## src/rtl/dispense_sequencer.sv

```systemverilog
// rtl/dispense_sequencer.sv - gate servo dispense-cycle sequencer
// Runs open/hold/close phases per dose and drives the servo pulse-width word.
module dispense_sequencer #(
    parameter int unsigned CLK_HZ     = 50_000_000,
    parameter logic [19:0] POS_CLOSED = 20'd40000,
    parameter logic [19:0] POS_OPEN   = 20'd120000,
    parameter int unsigned OPEN_MS    = 300,
    parameter int unsigned HOLD_MS    = 1000,
    parameter int unsigned CLOSE_MS   = 300
) (
    input  logic        clk,
    input  logic        rst,
    input  logic        start,
    input  logic [3:0]  doses,
    input  logic        abort,
    output logic [19:0] position,
    output logic        busy,
    output logic        done,
    output logic        aborted,
    output logic [3:0]  doses_left,
    output logic [15:0] total_count
);

    localparam logic [31:0] T_OPEN  = 32'(OPEN_MS * (CLK_HZ / 1000));
    localparam logic [31:0] T_HOLD  = 32'(HOLD_MS * (CLK_HZ / 1000));
    localparam logic [31:0] T_CLOSE = 32'(CLOSE_MS * (CLK_HZ / 1000));

    typedef enum logic [1:0] {IDLE, OPENING, HOLD, CLOSING} state_t;

    state_t      state, state_n;
    logic [31:0] timer, timer_n;
    logic [3:0]  doses_left_n, left_eff;
    logic [15:0] total_n;
    logic        aborted_n;

    always_ff @(posedge clk) begin
        if (rst) begin
            state       <= IDLE;
            timer       <= '0;
            doses_left  <= '0;
            total_count <= '0;
            aborted     <= 1'b0;
            position    <= POS_CLOSED;
            busy        <= 1'b0;
            done        <= 1'b0;
        end else begin
            state       <= state_n;
            timer       <= timer_n;
            doses_left  <= doses_left_n;
            total_count <= total_n;
            aborted     <= aborted_n;
            // Outputs are registered from the next state so they align with it.
            position    <= (state_n == OPENING || state_n == HOLD) ? POS_OPEN : POS_CLOSED;
            busy        <= (state_n != IDLE);
            done        <= (state != IDLE) && (state_n == IDLE);
        end
    end

    always_comb begin
        state_n      = state;
        timer_n      = (timer == 32'd0) ? 32'd0 : timer - 32'd1;
        doses_left_n = doses_left;
        total_n      = total_count;
        aborted_n    = aborted;
        left_eff     = abort ? 4'd1 : doses_left;
        case (state)
            IDLE: begin
                timer_n = '0;
                if (start && doses != 4'd0 && !abort) begin
                    state_n      = OPENING;
                    timer_n      = T_OPEN - 32'd1;
                    doses_left_n = doses;
                    aborted_n    = 1'b0;
                end
            end
            OPENING, HOLD: begin
                // Abort wins over a simultaneous phase expiry.
                if (abort) begin
                    state_n      = CLOSING;
                    timer_n      = T_CLOSE - 32'd1;
                    doses_left_n = 4'd1;
                    aborted_n    = 1'b1;
                end else if (timer == 32'd0) begin
                    if (state == OPENING) begin
                        state_n = HOLD;
                        timer_n = T_HOLD - 32'd1;
                    end else begin
                        state_n = CLOSING;
                        timer_n = T_CLOSE - 32'd1;
                        total_n = (total_count != 16'hFFFF) ? total_count + 16'd1 : total_count;
                    end
                end
            end
            CLOSING: begin
                if (abort) aborted_n = 1'b1;
                doses_left_n = left_eff;
                if (timer == 32'd0) begin
                    doses_left_n = left_eff - 4'd1;
                    if (left_eff > 4'd1) begin
                        state_n = OPENING;
                        timer_n = T_OPEN - 32'd1;
                    end else begin
                        state_n = IDLE;
                        timer_n = '0;
                    end
                end
            end
            default: begin
                state_n = IDLE;
                timer_n = '0;
            end
        endcase
    end

endmodule

```

## config.mk

```make
export PLATFORM = ihp-sg13g2
export DESIGN_NAME = dispense_sequencer
export DESIGN_NICKNAME = d
export VERILOG_FILES = /design/src/rtl/dispense_sequencer.sv
export SDC_FILE = /design/constraint.sdc
export NUM_CORES = 1
export LEC_CHECK = 0
export ABC_AREA = 1
export CORE_MARGIN = 17
export CORE_UTILIZATION = 67
export CTS_BUF_LIST = sg13g2_buf_16
export CTS_CLUSTER_SIZE = 8
export DETAILED_ROUTE_END_ITERATION = 10
export DONT_BUFFER_PORTS = 1
export HOLD_SLACK_MARGIN = 0.15
export PLACE_DENSITY = 0.87
export SYNTH_ARGS = -nofsm -noshare
export SYNTH_HDL_FRONTEND = slang
export SYNTH_SLANG_ARGS = --single-unit
```

## constraint.sdc

```tcl
create_clock -name clk -period 4 [get_ports clk]
set_input_delay 0.8 -clock clk [delete_from_list [all_inputs] [get_ports clk]]
set_output_delay 0.8 -clock clk [all_outputs]
set_load 0.02 [all_outputs]
```

==> results of run 1 <==
==> where the power goes <==
part           switching, mW  internal, mW
combinational          0.502         0.278
clock                  0.215         0.615
sequential            0.0866         0.974
total                  0.804          1.87
==> per-stage QoR <==
stage | setup slack, ns | cells
CTS | 1.23 | 484
detailed placement | 1.25 | 462
global placement | 1.33 | 462
finish | 1.24 | 484
global route | 0.853 | 484
floorplan | 1.95 | 481
==> cell families after synthesis <==
kind of cell / Yosys count
AND/OR/NAND/NOR: 201
AO/OA/AOI/OAI: 69
buffers and inverters: 66
flip-flops: 59
XOR/XNOR: 11
other: 2
==> metal layers <==
layer	vias to the layer above	routed length, um	global-route usage, %
Metal1	1445	-	-
Metal2	1236	5890	26.9
Metal3	99	4120	12.9
Metal4	5	594	0.147
Metal5	-	55	0
==> synthesized netlist by cell type (all sizes together) <==
cell	n	area, um^2
nor3	25	270
nand3b	2	25.4
inv	41	229
xor2	3	43.5
dfrbpq	59	2890
o21ai	16	145
and2	4	36.3
tiehi	1	7.26
nand4	8	87.1
nand2	51	385
a21oi	45	408
nand2b	14	127
nor4	6	65.3
nor2b	12	109
nand3	19	172
or2	1	9.07
tielo	1	7.26
a22oi	3	32.5
buf	25	191
nor2	59	446
xnor2	8	116
a21o	5	63.5
==> registers in the layout (all words and copies together), names as in the netlist <==
register / cells
aborted: 1
busy: 1
done: 1
doses_left: 4
position: 2
state: 2
timer: 32
total_count: 16
==> final cells by class <==
type | count | area (um^2) | area share, %
tie | 75 | 544 | 7.72
multi-input combinational | 281 | 2540 | 36.1
inverter | 41 | 229 | 3.24
clock buffer | 17 | 771 | 10.9
timing repair buffer | 6 | 43.5 | 0.618
clock inverter | 5 | 27.2 | 0.386
sequential | 59 | 2890 | 41.0
==> worst max-delay path: cells and delay by family (launching register included) <==
| family | cells | cell delay, ns |
|---|---|---|
| DFF | 1 | 0.21 |
| and+or+nand+nor | 15 | 2.26 |
| buffers and inverters | 1 | 0.17 |
==> worst paths after layout <==
check	slack, ns	to	cells after the start	from
worst max-delay path	1.24	total_count[9]	16	timer[0]
worst min-delay path	0.29	timer[31]	2	timer[31]
worst max register to register	1.24	total_count[9]	16	timer[0]
worst min register to register	0.29	timer[31]	2	timer[31]
==> metrics, run 1 <==
clock latency on the worst-skew pair about 0.21 ns; status finished, violations left; area share of and/or/nand/nor cells after synthesis 29.5%; Startpoint Class flop; Slowest cell on crit path nor3_2; Post-CTS Hold Buffers 0; Starting Density a little over two thirds; register area share after synthesis about half; std cell rows 24; pin count of the biggest net entering global routing 36; IO Pins around 50; RSZ-0062 raised after global routing no; relative slew slack between 80% and 90%; DRT Wirelength ~11 mm; htree depth 4; via/cell ratio ~5.8; area of placed instances 6250 um^2; core area between 8000 and 9000 um^2; crit path max fanout 6; xor-xnor portion of the synthesized cell area 2.72%; # DRC 0; kind of critical path reg2reg; vias in the first global route around 2700; Final Critical Period roughly 2.8 ns; TritonCTS Buffers 17; first-pass GRT wire length 17.1 mm; final setup fails 0; Synth Warn # 1; GRT Overall Usage 9.55%; failing checks max-fanout violations; Syn Inst Count ~400; cell area after layout approximately 7000 um^2; max-fanout violation count 1; largest family of logic cells by synthesized area simple AND/OR/NAND/NOR gates; Yosys reg bits 59; total chip power between 2 and 3 mW; Die Height roughly 130 um; Layout area overhead 20.1%; Placer Congestion ~0.57; Max Cap Viol 0; # nets final slightly below 500; Post-Route Skew just over 0.006 ns; post-synthesis mux area share 0%; leakage power total 134 nW; via count around 2800; Max Slew Vio Count 0; routed len/inst approximately 22 um; total global routing overflow 0; antenna viol nets, final 0; Avg Inst Size Synth approximately 14 um^2; commonest non-fill, non-tap cell in the layout tiehi; Clock Root Buffer buf_16; Layout Utilization between 80% and 90%; fraction of layout cells with a size suffix above 1 slightly below 7%; Power Density 379 nW/um^2; post-synthesis compound-gate area fraction 11.1%; Crit. End Element flop; Setup TNS 0 ns; Fmax between 0.3 and 0.4 GHz; final worst-path cycle share 69.0%; Fin. Hold Viols 0; cells along the critical path nor2_2, nand4_1, nor3_2, nand3_1, nor3_2, nand3_1, nor3_2, nand3_1, nor3_2, nand2_2, buf_1, nor2_2, nand2_1, nor2b_1, nor2_1, nor3_1; commonest cells after routing, fill and taps aside tiehi (63), dfrbpq_1 (59), nor2_1 (54); Diodes inserted 0; post-detail-place hpwl about 7.8 mm; IO buf count 0; 1st-iter DRT viols between 150 and 200; tap cells 0; CTS clk-pin slew, worst paths 0.02 ns; Post-Syn Area 5870 um^2; Pre-Repair DR Iteration Count 4; worst path required time 4.08 ns; worst hold slack just under 0.3 ns; peak supply drop a little over 3 mV; antenna violations before repair 0; class of the worst hold path reg2reg; max incr delay on CP 0.28 ns; Post-CTS Setup Inserts 0; CTS sink cnt 59; CP dominant cell by count nor3_2; CP Data Arrival Time between 2 and 3 ns; Worst-Margin Slew approximately 0.3 ns; PostCTS Resize Cnt 0; synth unique cells 28; Clock Path Buffers 2; CTS tree done; Fillers 332; Chip Width approximately 130 um; die area 16300 um^2
(Power assumes the default switching activity.)
==> run 2: changes to the inputs <==
--- a/config.mk
+++ b/config.mk
@@ -7,13 +7,13 @@
 export LEC_CHECK = 0
 export ABC_AREA = 1
 export CORE_MARGIN = 17
-export CORE_UTILIZATION = 67
+export CORE_UTILIZATION = 62
 export CTS_BUF_LIST = sg13g2_buf_16
 export CTS_CLUSTER_SIZE = 8
 export DETAILED_ROUTE_END_ITERATION = 10
 export DONT_BUFFER_PORTS = 1
 export HOLD_SLACK_MARGIN = 0.15
-export PLACE_DENSITY = 0.87
+export PLACE_DENSITY = 0.81
 export SYNTH_ARGS = -nofsm -noshare
 export SYNTH_HDL_FRONTEND = slang
 export SYNTH_SLANG_ARGS = --single-unit
==> constraint.sdc (replaced) <==
create_clock -name clk -period 2.61 [get_ports clk]
set_input_delay 0.522 -clock clk [delete_from_list [all_inputs] [get_ports clk]]
set_output_delay 0.522 -clock clk [all_outputs]
set_load 0.02 [all_outputs]
==> metrics, run 2 (same netlist as run 1, synthesis figures left out) <==
Placer Congestion 0.493 (-14%); max-fanout violation count 1 (unchanged); htree depth 4 (unchanged); TritonCTS Buffers 17 (unchanged); post-detail-place hpwl 7.60 mm (-2.4%); max incr delay on CP 0.21 ns (-0.07 ns); max reg flops 32 (unchanged); vias in the first global route 2646 (-2.9%); Post-Route Skew 0.00313 ns (-0.00297 ns); DRT Wirelength 10.4 mm (-2.3%); cell area after layout 7150 um^2 (+1.5%); CP dominant cell by count nor3_2; antenna violations before repair 0 (unchanged); Layout area overhead 21.9%; worst path required time 2.69 ns (-1.39 ns); tap cells 0 (unchanged); Critical path origin timer[0]; 1st-iter DRT viols 264 (+40%); status finished, violations left; Die Height 131 um (+2.9%); via/cell ratio 5.54 (-3.7%); Diodes inserted 0 (unchanged); Starting Density 64.0% (-5.4 points); final worst-path cycle share 90.8% (+22 points); commonest non-fill, non-tap cell in the layout tiehi; Max Cap Viol 0 (unchanged); Max Slew Vio Count 0 (unchanged); Metal3 GRT Util 12.4% (-0.53 points); crit path max fanout 7 (+1); Top reg by flops timer; die area 17200 um^2 (+5.9%); pin count of the biggest net entering global routing 36 (unchanged); Worst-Margin Slew 0.272 ns (-0.0308 ns); Pre-Repair DR Iteration Count 4 (unchanged); routed len/inst 20.9 um (-4.9%); cells along the critical path nor2_2, nand4_1, buf_2, nor3_2, nand3_1, nor3_2, nand3_1, nor3_2, nand3_1, buf_4, nor3_2, nand2_2, buf_2, nor2_2, nand2_1, inv_1, nor2_1, nor3_1; min setup slack post-route 0.240 ns (-1.00 ns); Metal4 usage 0.109% (-0.038 points); CP Data Arrival Time 2.45 ns (-0.39 ns); Crit. End Element flop; Fmax 0.422 GHz (+16%); via count 2754 (-1.1%); Final Critical Period 2.37 ns (-0.390 ns); class of the worst hold path reg2reg; Flop pwr share 38.8% (-0.9 points); Slowest cell on crit path dfrbpq_1; GRT Overall Usage 8.77% (-0.78 points); CTS tree done; switching share of power 30.1% (about the same); std cell rows 25 (+4.2%); biggest registers after layout timer: 32 flops, total_count: 16 flops, doses_left: 4 flops; kind of critical path reg2reg; final setup fails 0 (unchanged); Clock Root Buffer buf_16; commonest cells after routing, fill and taps aside tiehi (63), dfrbpq_1 (59), nor2_1 (54); Worst Hold Launch timer[31]; total global routing overflow 0 (unchanged); Power Density 586 nW/um^2 (+54%); Clk pwr share 30.6% (-0.5 points); Chip Width 131 um (+2.9%); Clock Path Buffers 2 (unchanged); # DRC 0 (unchanged); first-pass GRT wire length 17.0 mm (-0.42%); Internal 2.93 mW (+57%); CTS clk-pin slew, worst paths 0.02 ns (about the same); # nets final 502 (+2.7%); leakage power total 170 nW (+27%); IO buf count 0 (unchanged); grt peak-use layer Metal2; core area 9160 um^2 (+8.5%); Startpoint Class flop; Fin. Hold Viols 0 (unchanged); failing checks max-fanout violations; dpl ws 0.121 ns (-1.13 ns); worst hold slack 0.284 ns (-0.00586 ns); combinational power share 30.6% (+1.4 points); clock latency on the worst-skew pair 0.21 ns (about the same); Setup TNS 0 ns (unchanged); antenna viol nets, final 0 (unchanged); CTS sink cnt 59 (unchanged); Post-CTS Hold Buffers 0 (unchanged); area of placed instances 6290 um^2 (+0.61%); sw power 1.26 mW (+57%); Metal2 Usage GRT 24.1% (-2.7 points); peak supply drop 5.64 mV (+86%); IO Pins 51 (unchanged); Fillers 387 (+17%); worst r2r src timer[0]; PostCTS Resize Cnt 0 (unchanged); fraction of layout cells with a size suffix above 1 7.24% (+0.43 points); relative slew slack 89.1% (+1.2 points)
run 2: cell types whose count changed in the layout (fill, tap and decap cells not counted):
cell / change
buf_4: +1
buf_1: +10
buf_2: +2
run 2: cell type report:
class	count	area (um^2)	area share (%)
sequential	59	2890	40.4
multi-input combinational	281	2540	35.5
clock buffer	17	771	10.8
tie	75	544	7.61
inverter	41	229	3.20
timing repair buffer	19	149	2.08
clock inverter	5	27.2	0.381
run 2: power by group through the flow:
| stage | sequential (mW) | clock [mW] | combinational (mW) |
|---|---|---|---|
| after global routing | 1.64 | 1.33 | 1.44 |
| after CTS | 1.63 | 1.29 | 1.20 |
| after floorplan | 1.60 | 0 | 0.950 |
| after global placement | 1.63 | 0 | 1.14 |
| final | 1.62 | 1.28 | 1.28 |
| after detailed placement | 1.63 | 0 | 1.17 |
run 2: repair_timing:
action / CTS / global route
endpoints found under the hold margin: 0 / 0
setup endpoints to repair: 0 / 27
setup buffers: 0 / 8
run 2: path summary, 6_finish.rpt:
kind                                       end  slack, ns  cells after the start
worst max-delay path            total_count[5]       0.24                     18
worst max register to register  total_count[5]       0.24                     18
worst min register to register       timer[31]       0.28                      2
worst min-delay path                 timer[31]       0.28                      2
run 2: worst max-delay path, delay by kind of cell, from the launching register on:
family | cells | cell delay, ns
buf+inv | 4 | 0.42
flops | 1 | 0.21
simple gates | 14 | 1.60
run 2: metrics by stage:
step / utilization, % / power, mW / std cells
floorplan: - / 2.54 / 481
global placement: 68.6 / 2.76 / 467
detailed placement: 68.6 / 2.80 / 467
CTS: 77.3 / 4.12 / 489
global route: 78.1 / 4.42 / 497
finish: 78.1 / 4.19 / 497
run 2: layer usage:
layer   share of wire, %  vias to the layer above  routed length (um)
Metal2                57                     1191                5910
Metal3                39                       85                4090
Metal5                 0                        -                   0
Metal1                 -                     1478                   -
Metal4               4.0                        0                 412
